**config.mk**
```make
export PLATFORM = ihp-sg13g2
export DESIGN_NAME = result_bcd
export DESIGN_NICKNAME = d
export VERILOG_FILES = /design/src/rtl/result_pkg.sv /design/src/rtl/bcd_digit_adj.sv /design/src/rtl/result_bcd.sv
export SDC_FILE = /design/constraint.sdc
export NUM_CORES = 1
export LEC_CHECK = 0
export ABC_CLOCK_PERIOD_IN_PS = 1700
export BUFFER_PORTS_ARGS = -buffer_cell sg13g2_buf_2
export CAP_MARGIN = 20
export CELL_PAD_IN_SITES_DETAIL_PLACEMENT = 1
export CELL_PAD_IN_SITES_GLOBAL_PLACEMENT = 2
export CORE_MARGIN = 18
export CORE_UTILIZATION = 35
export DETAILED_ROUTE_END_ITERATION = 6
export PLACE_DENSITY_LB_ADDON = 0.2
export SLEW_MARGIN = 10
export SYNTH_ARGS = -nofsm -noshare
export SYNTH_HDL_FRONTEND = slang
export SYNTH_SLANG_ARGS = --single-unit
```
**constraint.sdc**
```tcl
create_clock -name clk -period 1.7 [get_ports clk]
set_input_delay 0.51 -clock clk [delete_from_list [all_inputs] [get_ports clk]]
set_output_delay 0.51 -clock clk [all_outputs]
set_load 0.05 [all_outputs]
```
**src/rtl/result_pkg.sv**
```systemverilog
// Shared types for the binary-to-BCD result converter: FSM states, BCD digit and blank code.
package result_pkg;

  typedef enum logic [1:0] {
    IDLE  = 2'd0,
    SHIFT = 2'd1,
    DONE  = 2'd2
  } state_t;

  typedef logic [3:0] bcd_digit_t;

  localparam bcd_digit_t BLANK_CODE = 4'hF;

endpackage

```
**src/rtl/bcd_digit_adj.sv**
```systemverilog
// Double-dabble digit correction: add 3 to any BCD digit of 5 or more before the shift.
module bcd_digit_adj
  import result_pkg::*;
(
  input  bcd_digit_t digit_i,
  output bcd_digit_t digit_o
);

  always_comb begin
    digit_o = digit_i;
    if (digit_i >= 4'd5) begin
      digit_o = digit_i + 4'd3;
    end
  end

endmodule

```
**src/rtl/result_bcd.sv**
```systemverilog
// Sequential double-dabble converter from the ALU result to packed BCD for the display.
// Optional feature: define RESULT_BCD_BLANK_EN to blank leading zero digits with 4'hF.
module result_bcd
  import result_pkg::*;
#(
  parameter int unsigned WIDTH  = 12,
  parameter int unsigned DIGITS = 4
) (
  input  logic                  clk,
  input  logic                  rst,
  input  logic                  in_valid,
  output logic                  in_ready,
  input  logic [WIDTH-1:0]      in_data,
  output logic                  out_valid,
  input  logic                  out_ready,
  output logic [4*DIGITS-1:0]   out_bcd
);

  localparam int unsigned CNT_W = $clog2(WIDTH + 1);

  if (64'd10 ** DIGITS < (64'd1 << WIDTH)) begin : g_range_err
    $error("result_bcd: DIGITS cannot represent every WIDTH-bit value");
  end

  state_t              state_q;
  logic [WIDTH-1:0]    bin_q, bin_d;
  logic [4*DIGITS-1:0] acc_q, acc_d;
  logic [4*DIGITS-1:0] adj;
  logic [4*DIGITS-1:0] disp_d;
  logic [4*DIGITS-1:0] out_q;
  logic [CNT_W-1:0]    cnt_q;
  logic                in_ready_q;
  logic                out_valid_q;

  for (genvar g = 0; g < int'(DIGITS); g++) begin : g_adj
    bcd_digit_adj u_adj (
      .digit_i (acc_q[4*g +: 4]),
      .digit_o (adj[4*g +: 4])
    );
  end

  assign {acc_d, bin_d} = {adj, bin_q} << 1;

  // Display value computed from the final iteration so it is loaded on DONE entry only.
  always_comb begin
    disp_d = acc_d;
`ifdef RESULT_BCD_BLANK_EN
    begin
      logic lead;
      lead = 1'b1;
      for (int unsigned i = DIGITS - 1; i >= 1; i--) begin
        if (lead && disp_d[4*i +: 4] == 4'd0) begin
          disp_d[4*i +: 4] = BLANK_CODE;
        end else begin
          lead = 1'b0;
        end
      end
    end
`endif
  end

  always_ff @(posedge clk or posedge rst) begin
    if (rst) begin
      state_q     <= IDLE;
      bin_q       <= '0;
      acc_q       <= '0;
      cnt_q       <= '0;
      out_q       <= '0;
      in_ready_q  <= 1'b1;
      out_valid_q <= 1'b0;
    end else begin
      case (state_q)
        IDLE: begin
          if (in_valid) begin
            bin_q      <= in_data;
            acc_q      <= '0;
            cnt_q      <= '0;
            in_ready_q <= 1'b0;
            state_q    <= SHIFT;
          end
        end
        SHIFT: begin
          acc_q <= acc_d;
          bin_q <= bin_d;
          cnt_q <= cnt_q + CNT_W'(1);
          if (cnt_q == CNT_W'(WIDTH - 1)) begin
            out_q       <= disp_d;
            out_valid_q <= 1'b1;
            state_q     <= DONE;
          end
        end
        DONE: begin
          if (out_ready) begin
            out_valid_q <= 1'b0;
            in_ready_q  <= 1'b1;
            state_q     <= IDLE;
          end
        end
        default: state_q <= IDLE;
      endcase
    end
  end

  assign in_ready  = in_ready_q;
  assign out_valid = out_valid_q;
  assign out_bcd   = out_q;

endmodule

```
==> results of run 1 <==
## power by group through the flow
stage / registers, mW / clock network, mW / logic (mW)
2_1_floorplan: 2.91 / 0 / 1.08
6_report: 2.66 / 0.470 / 1.64
3_3_place_gp: 2.68 / 0 / 1.65
5_1_grt: 2.71 / 0.538 / 1.83
4_1_cts: 2.66 / 0.492 / 1.68
3_5_place_dp: 2.68 / 0 / 1.68
## final cells by class
cell class	instances	area [um^2]
sequential	52	2550
clock inverter	4	21.8
inverter	16	87.1
clock buffer	9	131
multi-input combinational	174	1810
fill	914	7990
timing repair buffer	65	582
## cell usage in the layout, fill, tap and decap left out, drive strengths merged
cell / netlist / final
a21oi: 27 / 27
nor3: 10 / 10
mux2: 19 / 19
o21ai: 40 / 40
nor2b: 1 / 1
nand3: 3 / 3
nor2: 25 / 25
a21o: 5 / 5
inv: 16 / 20
nand3b: 1 / 1
xnor2: 3 / 3
nand2b: 3 / 3
dfrbpq: 52 / 52
buf: 15 / 74
a22oi: 9 / 9
nand2: 21 / 21
or2: 2 / 2
and2: 5 / 5
## metal layers
metal	track usage, %	vias to the layer above	part of all wire, %
Metal4	0	0	0.34
Metal2	12.7	869	53
Metal1	-	1053	-
Metal3	8.15	12	47
Metal5	0	-	0
## through the flow
step           hold WS [ns]  instance area (um^2)  power [mW]
5_1_grt               0.316                  5180        5.09
2_1_floorplan         0.262                  4750        3.99
3_3_place_gp          0.272                  5030        4.33
3_5_place_dp          0.279                  5030        4.36
6_report              0.292                  5180        4.77
4_1_cts               0.293                  5180        4.84
## cell families after synthesis
group / synth area share, %
AO/OA/AOI/OAI: 17.3
AND/OR/NAND/NOR: 12.6
flip-flops: 53.6
buffers and inverters: 8.25
multiplexers: 7.26
XOR/XNOR: 0.916
## worst max path at each step
stage / from / depth (start not counted) / to
2_1_floorplan: rst / 1 / acc_q[0]$_DFFE_PP0P_
3_3_place_gp: in_valid / 6 / acc_q[11]$_DFFE_PP0P_
3_5_place_dp: in_valid / 6 / acc_q[13]$_DFFE_PP0P_
4_1_cts: cnt_q[0]$_DFFE_PP0P_ / 4 / out_bcd[12]$_DFFE_PP0P_
5_1_grt: cnt_q[0]$_DFFE_PP0P_ / 6 / out_bcd[1]$_DFFE_PP0P_
6_report: cnt_q[0]$_DFFE_PP0P_ / 6 / out_bcd[2]$_DFFE_PP0P_
## flip-flops by register name (all words and copies together), names as in the netlist
name       count
acc_q         16
out_bcd       16
bin_q         12
cnt_q          4
state_q        2
in_ready       1
out_valid      1
## critical path: cells and delay by family, from the launching register on
family | cells | cell delay, ns
and+or+nand+nor | 3 | 0.54
DFF | 1 | 0.23
buffers and inverters | 2 | 0.36
AOI/OAI and AO/OA | 1 | 0.05
==> run summary, run 1 <==
The worst clock skew is 0.00549 ns. The final-report max-slew violation count came to 0. The routed wire length per instance came out at 25.4 um. The hold buffer count at cts is 0. For the worst setup path, the data required time is 1.82 ns.

The part of the total power dissipated in combinational logic is 34.5%. The synthesized net count is 273. The share of the yosys chip area belonging to registers is 53.6%. The max-fanout violation count was 0. The share of Yosys cell area claimed by the top area cell type came out at 53.6%. The initial antenna violation count came out at 0.

The vias per cell is 6.04. The number of maximum-capacitance constraint violations came out at 0. The startpoint identified for the worst hold timing path is bin_q[3]$_DFFE_PP0P_. The total inserted antenna cells came out at 0. The worst hold path passes through 2 cells. The floorplan step defined a die boundary enclosing 23300 um^2. The initial utilization of the core area, before any placement, comes to 36.1%. For this design, the sink count on the clock tree is 52. The start of the worst register-to-register path is cnt_q[0]$_DFFE_PP0P_. The transition time at the pin with the least slew margin is 0.328 ns. Setup repair after global routing left no endpoint under its margin. The first-pass GRT wire length came out at 13200 um. The remaining max-slew budget at the tightest pin is 86.9%. The timing-limited maximum frequency came out at 763 MHz.

In the final timing run, aggregate negative setup slack is 0 ns. The share of total power consumed by net switching is 31.9%. The post-route fraction of the period consumed by the critical path is 77.1%.

In the detailed route, the total length drawn on Metal4 is 28 um. The core area is 13200 um^2. The post-DP HPWL came out at 6210 um.

The total number of placement rows is 30. In this run the power density over the cells is 920 nW/um^2. Of all cell types, the one taking the most synthesized area is dfrbpq_1. In this design, the stage delay of the slowest critical-path cell is 0.31 ns. The master of the slowest instance on the critical path is nor3_2. From synthesis to final layout, the design area changed by 9.05%. The worst register-to-register path ends at out_bcd[2]$_DFFE_PP0P_. The clock power share came out at 9.9%.

The setup check on the worst reg-to-reg path leaves a slack of 0.39 ns. The cell area after synthesis came out at 4750 um^2. The end of the worst hold path is bin_q[3]$_DFFE_PP0P_. The maximum net fanout on the critical path came out at 6.

The number of DRC violations after detailed routing came out at 0. The sum of routed wire segments on Metal2 came out at 4320 um. The static leakage power came out at 499 nW.

The remaining antenna violation count after routing came out at 0. The global routing usage summed across all routing layers is 5.08%. The count of routing violations after the opening detailed-route iteration is 108. Counting distinct cell types in the post-synthesis netlist gives 24.

The routability congestion estimate from global placement is 0.483. The depth of the CTS H-tree is 3. By count the netlist is led by dfrbpq_1, o21ai_1, nand2_1, mux2_1.

The final number of hold-violating endpoints came out at 0. The maximum vdd drop came out at 0.00834 V. The depth of the worst register-to-register path is 6. The post-CTS setup repair buffer count is 0. The width of the die came out at 153 um. In this run the count of I/O pins placed on the die edge is 34. After detailed routing, the Metal3 layer carries 3800 um of wire. The post-cts repair resize count came out at 0. The non-filler instance count after layout is 320. The number of buffers added on ports came out at 33. The most common cell in the synthesized netlist is dfrbpq_1. Summed over all layers, the routed wires come to 8140 um.

The first detailed-routing pass took 4 iterations. The path type of the worst setup path is reg2reg. For this design the total switching power over the nets is 1.52 mW. In this run, CTS created clock tree buffers numbering 9. After detailed placement, the design holds a cell count of 307.

The pin count of the biggest net entering global routing is 9. The placement-stage worst setup slack is 0.313 ns. The CTS clock-pin slew for the worst setup and hold paths is 0.05 ns. The utilization after layout is 39.3%.

The post-route worst setup slack is 0.390 ns. The sequential power share came out at 55.7%. The number of nets in the layout is 334. TritonCTS built the clock tree. In the post-synthesis netlist, the biggest area contributors are dfrbpq_1, o21ai_1, mux2_1. The mean post-synth cell area came out at 18.5 um^2. The count of vias placed by the detailed router came out at 1934. In this run the deepest clock path goes through 2 buffers. The height of the die is 153 um. The signal on the critical path passes through nand2_1 -> nor3_2 -> buf_4 -> buf_1 -> nor2_2 -> a21oi_2. The synthesized instance count came out at 257. STA classifies the critical path endpoint as a flip-flop.

The setup-violating endpoint count in the final report is 0. The source-to-sink clock delay at the later pin of the worst-skew pair is 0.24 ns. The inserted tap cell count came out at 0. The run finished with clean final reports.

In this run the worst hold path is classified as reg2reg. The via count of the first global-routing pass came out at 2121. The clock root buffer master is buf_4.

The internal portion of the total power is 3.25 mW. The data arrival at the endpoint of the critical path is 1.43 ns. After global routing the overflow that remains totals 0.

For this run, the number of Yosys warnings is 1. The number of synthesized register bits is 52. The final critical delay including setup and external delays came out at 1.31 ns. Among all flip-flop cells after synthesis, the most frequent one is dfrbpq_1. The fraction of layout instances using a drive strength above 1 is 21.9%. The critical path startpoint category is a flip-flop.
(Power assumes the default switching activity.)
==> run 2: changes to the inputs <==
Settings changed: ABC_CLOCK_PERIOD_IN_PS 1700 to 1300.
Clock period 1.7 ns to 1.3 ns, I/O delays scaled along.
==> run 2 against run 1 <==
- cell count is 0.63% lower
- fmax increased by 16%
- sequential power rose by 30%
- hold slack got worse by 0.0063 ns
- largest cell class unchanged
- largest power group unchanged
==> run summary, run 2 (same netlist as run 1, synthesis figures left out) <==
The full die area is 23300 um^2. Clock skew on the completed layout was measured at 0.00490 ns. The post-CTS setup repair buffer count is 0. The fraction of layout instances using a drive strength above 1 is 23.0%. The count of vias placed by the detailed router is 1897.

The width of the die is 153 um. The instance count along the most critical hold path came out at 2. The source-to-sink clock delay at the later pin of the worst-skew pair is 0.23 ns.

For this design the ratio of total power to cell area is 1210 nW/um^2. The master of the slowest instance on the critical path is dfrbpq_1. The final-report max-slew violation count was 0. The setup total negative slack came out at 0 ns. The static leakage power is 499 nW. The count of routing violations after the opening detailed-route iteration is 86.

The sink count of the clock tree came out at 52. The worst pin sits at a relative slew slack of 87.5%. The clock buffer count from CTS is 9. The vias per cell is 5.97. The tool flagged a number of max-cap violations equal to 0. The total inserted antenna cells came out at 0.

The buffers plus inverters on the worst setup path came out at 2. The length of routed Metal3 wiring came out at 3700 um. The critical path crosses 6 cells after its start point. The post-route fraction of the period consumed by the critical path is 87.1%. The internal power consumption is 4.27 mW.

The core area came out at 13200 um^2. The total wire length after detailed routing came out at 7850 um. The maximum vdd drop came out at 0.0121 V. Setup repair after global routing left no endpoint under its margin.

The critical path required time came out at 1.41 ns. The number of nets in the layout is 332. The utilization after layout came out at 39.4%. Once routing completed, OpenROAD measured the worst setup slack at 0.167 ns. The timing-limited maximum frequency is 883 MHz. Sequential cells burn 55.5% of the power. The global routing usage summed across all routing layers is 4.83%. The final critical delay including setup and external delays is 1.13 ns. The total number of placement rows is 30. The transition time at the pin with the least slew margin came out at 0.313 ns. The first-pass GRT wire length is 13000 um.

The type of the tightest min-delay check is reg2reg. The origin of the worst setup path is cnt_q[0]$_DFFE_PP0P_. Combinational logic burns 34.7% of the power.

The net load switching power is 1.99 mW. The total overflow reported by the global router came out at 0. In the detailed route, the total length drawn on Metal4 is 43 um.

The total iterations of the first detailed-routing run is 4. The critical path startpoint category is a flip-flop. The cell family contributing the most delay on the critical path is simple AND/OR/NAND/NOR gates. The remaining antenna violation count after routing came out at 0. The library cells used most frequently in the layout, excluding fill and tap cells, are dfrbpq_1, o21ai_1, buf_2.

Measured in cells, the most critical reg-to-reg path has a length of 6. The sum of routed wire segments on Metal2 is 4110 um. The post-DP HPWL came out at 6020 um. The H-tree was split into 3 levels. For this run, design rule violations remaining after detail routing come to 0. The post-cts repair resize count is 0. The CTS clock-pin slew for the worst setup and hold paths came out at 0.05 ns.

The most common cell after layout, fill and taps aside is dfrbpq_1. The routability congestion estimate from global placement is 0.481. The maximum cell stage delay along the critical path came out at 0.23 ns. The worst hold path begins at bin_q[2]$_DFFE_PP0P_. The clock power share is 9.8%. The placement-stage worst setup slack came out at 0.107 ns. The hold buffer count at cts came out at 0.

The die is 153 um tall. The initial antenna violation count is 0. The setup-violating endpoint count in the final report came out at 0. The inserted tap cell count came out at 0. STA classifies the critical path endpoint as a flip-flop. The effective utilization at floorplan is 36.1%. The smallest hold slack is 0.285 ns.

Port buffering added 33 buffers. By startpoint and endpoint, the worst setup path is classified as reg2reg. The layout-stage area growth over the synthesis result came out at 9.09%. The start of the worst register-to-register path is cnt_q[0]$_DFFE_PP0P_. The maximum net fanout on the critical path is 8.

Traced cell by cell, the critical path runs through nand2_1 -> nor3_2 -> buf_8 -> buf_1 -> nor2_2 -> a21oi_2. The pin count of the biggest net entering global routing is 9. The number of primary I/O pins came out at 34. STA puts the critical path data arrival time at 1.25 ns.

The max-fanout violation count is 0. The flow ran to the end, and the final reports show no timing, DRC or antenna violations. The TritonCTS clock tree is built. The total power is 6.26 mW. The final number of hold-violating endpoints was 0. In this run the clock root is driven by a buf_4. The share of total power consumed by net switching is 31.8%.

The via count of the first global-routing pass came out at 2124. The routed wire length per instance is 24.7 um. The maximum count of clock buffers along a single path came out at 2.
==> run 2: cell types whose count changed in the layout (fill, tap and decap cells not counted) <==
cell | previous run | this run
buf_1 | 23 | 19
buf_4 | 10 | 12
inv_1 | 20 | 19
inv_2 | 0 | 1
==> run 2: final timing paths <==
kind	endpoint	slack, ns
hold / removal	bin_q[2]$_DFFE_PP0P_	0.29
setup / recovery	out_bcd[9]$_DFFE_PP0P_	0.17
hold reg to reg	bin_q[2]$_DFFE_PP0P_	0.29
max in group asynchronous	out_bcd[0]$_DFFE_PP0P_	0.54
min in group asynchronous	bin_q[1]$_DFFE_PP0P_	0.43
setup reg to reg	out_bcd[9]$_DFFE_PP0P_	0.17
==> run 2: area by class of cell <==
| cell class | count | area (um^2) |
|---|---|---|
| clock buffers | 9 | 131 |
| clock inverters | 4 | 21.8 |
| fillers | 921 | 7990 |
| inverters | 16 | 88.9 |
| multi-input cells | 174 | 1810 |
| flip-flops and latches | 52 | 2550 |
| repair buffers | 63 | 582 |
==> run 2: metal layers <==
metal | vias to the layer above | part of all wire, % | track usage [%]
Metal5 | - | 0 | 0
Metal4 | 0 | 0.55 | 0
Metal3 | 8 | 47 | 8.12
Metal2 | 844 | 52 | 11.6
Metal1 | 1045 | - | -
==> run 2: tightest hold or removal path, stage by stage, from the launching register on <==
cell and delay, ns:
dfrbpq_1 0.18, nand2_1 0.03, o21ai_1 0.04
==> run 2: power groups by stage <==
stage | Clock [mW] | Sequential (mW) | Combinational (mW)
2_1_floorplan | 0 | 3.80 | 1.42
3_3_place_gp | 0 | 3.50 | 2.18
3_5_place_dp | 0 | 3.51 | 2.20
4_1_cts | 0.637 | 3.48 | 2.21
5_1_grt | 0.687 | 3.55 | 2.41
6_report | 0.614 | 3.47 | 2.17
==> run 2: stage by stage <==
stage	cells	instance area, um^2
after floorplan	257	4750
after global placement	305	5030
after detailed placement	305	5030
after CTS	318	5180
after global routing	318	5180
final	318	5180
==> run 3: changes to the inputs <==
Settings changed: CTS_BUF_LIST set to sg13g2_buf_8 sg13g2_buf_16.
==> run 3 against run 2 <==
- wire length down 0.37%
- first-iteration DRC count down 29%
- sequential power about the same
- fmax up 1.8%
- critical path type unchanged
- highest routed layer unchanged
==> run summary, run 3 (same netlist as run 1, synthesis figures left out) <==
The clock buffer count from CTS is 9. The total inserted antenna cells is 0. The non-filler instance count after layout is 318. The H-tree was split into 3 levels. The post-route worst setup slack is 0.187 ns. The fraction of layout instances using a drive strength above 1 is 23.0%.

The die covers 23300 um^2. The clock power share is 13.8%. The completed layout was analyzed and its total power is 6.56 mW. The placed instances occupy a cell area of 5030 um^2. Entering global routing, the biggest net connects 9 pins. The library cells used most frequently in the layout, excluding fill and tap cells, are dfrbpq_1, o21ai_1, buf_2. The number of primary I/O pins came out at 34. The part of the total power dissipated in combinational logic came out at 33.1%. After clock tree synthesis, the setup repair step added 0 buffers.

The CTS clock-pin slew for the worst setup and hold paths came out at 0.03 ns. The hold buffer count at cts came out at 0. In this run the register-to-register setup slack is 0.19 ns. The timing-limited maximum frequency came out at 899 MHz. The number of buffers added on ports came out at 33. The source-to-sink clock delay at the later pin of the worst-skew pair is 0.18 ns. Once detail routing completed, the nets flagged for antenna violations numbered 0. In the routed design, unresolved DRC markers number 0. The via count of the first global-routing pass came out at 2133. The internal portion of the total power is 4.53 mW. The number of nets in the layout came out at 332. The run finished with clean final reports. For this design, the sink count on the clock tree is 52. After filler insertion, the fill cell instance count of the layout stands at 913. The data arrival at the endpoint of the critical path is 1.17 ns. The maximum count of clock buffers along a single path is 2. The total number of placement rows is 30. For this block, the routed nets add up to 7830 um of wire. The maximum net fanout on the critical path came out at 8. The routed wire length per instance came out at 24.6 um. The type of the tightest min-delay check is reg2reg. Leaving out fill and tap cells, the most frequent cell in the layout is dfrbpq_1. The critical path startpoint category is a flip-flop.

The max-fanout violation count is 0. The first global-routing pass estimated 13100 um of wire. The sequential power share came out at 53.1%. The final-report max-slew violation count came to 0.

Measured on the finished design, the core utilization comes to 40.0%. The TritonCTS clock tree is built. The total overflow reported by the global router came out at 0. In this run, placement finished with an instance count of 305. The wire-length estimate of the detail-placed layout is 6020 um. For this floorplan the total number of well-tap instances is 0. The width of the die came out at 153 um. Gates resized during post-CTS repair numbered 0. The routability congestion estimate from global placement came out at 0.481. The height of the die came out at 153 um. The power per cell area is 1240 nW/um^2. The count of routing violations after the opening detailed-route iteration came out at 61. For the worst setup path, the data required time is 1.35 ns. The setup total negative slack came out at 0 ns.

The total iterations of the first detailed-routing run is 4. The global routing usage summed across all routing layers is 4.87%. The effective utilization at floorplan is 36.1%.

The layout-stage area growth over the synthesis result came out at 10.8%. The number of maximum-capacitance constraint violations is 0. The clock root buffer master is buf_8.

The count of vias placed by the detailed router came out at 1874. The final non-filler cell area came out at 5270 um^2. The worst path uses 85.6% of the clock period. The net load switching power is 2.02 mW. The vias per cell is 5.89. The core area came out at 13200 um^2.

The capturing element type of the critical path is a flip-flop. Setup repair after global routing left no endpoint under its margin. The remaining max-slew budget at the tightest pin is 88.2%. The initial antenna violation count came to 0.

The static leakage power came out at 498 nW. The placement-stage worst setup slack came out at 0.107 ns. The path type of the worst setup path is reg2reg. The final number of hold-violating endpoints came out at 0. Across the VDD grid, the largest voltage drop is 0.0121 V. For the pin with the worst max-slew slack, the measured transition is 0.295 ns. Net switching is 30.9% of the power.

The setup-violating endpoint count in the final report came out at 0. The final critical delay including setup and external delays came out at 1.11 ns. The worst clock skew came out at 0.00375 ns. The smallest hold slack is 0.280 ns.
## run 3: final cells by class
type	instances	area [um^2]	share of cell area, %
Clock buffer	9	212	4.03
Timing Repair Buffer	63	582	11.1
Inverter	16	88.9	1.69
Clock inverter	4	21.8	0.414
Multi-Input combinational cell	174	1810	34.4
Sequential cell	52	2550	48.4
## run 3: path summary, 6_finish.rpt
| kind | from | depth (start not counted) | endpoint |
|---|---|---|---|
| setup / recovery | cnt_q[0]$_DFFE_PP0P_ | 6 | out_bcd[9]$_DFFE_PP0P_ |
| hold / removal | bin_q[2]$_DFFE_PP0P_ | 2 | bin_q[2]$_DFFE_PP0P_ |
| setup reg to reg | cnt_q[0]$_DFFE_PP0P_ | 6 | out_bcd[9]$_DFFE_PP0P_ |
| hold reg to reg | bin_q[2]$_DFFE_PP0P_ | 2 | bin_q[2]$_DFFE_PP0P_ |
| max in group asynchronous | rst | 4 | out_bcd[0]$_DFFE_PP0P_ |
| min in group asynchronous | rst | 2 | bin_q[1]$_DFFE_PP0P_ |
## run 3: critical path, cell delays in order, from the launching register on
cell      delay (ns)
dfrbpq_1        0.22
nand2_1         0.18
nor3_2          0.18
buf_8           0.13
buf_1           0.17
nor2_2          0.06
a21oi_2         0.05
## run 3: power by group through the flow
stage / combinational (mW) / clock [mW] / sequential (mW)
6_report: 2.17 / 0.906 / 3.48
5_1_grt: 2.41 / 0.990 / 3.56
4_1_cts: 2.21 / 0.931 / 3.49
3_5_place_dp: 2.20 / 0 / 3.51
3_3_place_gp: 2.18 / 0 / 3.50
2_1_floorplan: 1.42 / 0 / 3.80
## run 3: routing by layer
layer   wire [um]  part of all wire, %  vias to the layer above  global-route usage, %
Metal3       3670                   47                        4                   8.24
Metal1          -                    -                     1046                      -
Metal4         17                 0.22                        0                      0
Metal2       4140                   53                      824                   11.6
Metal5          0                    0                        -                      0
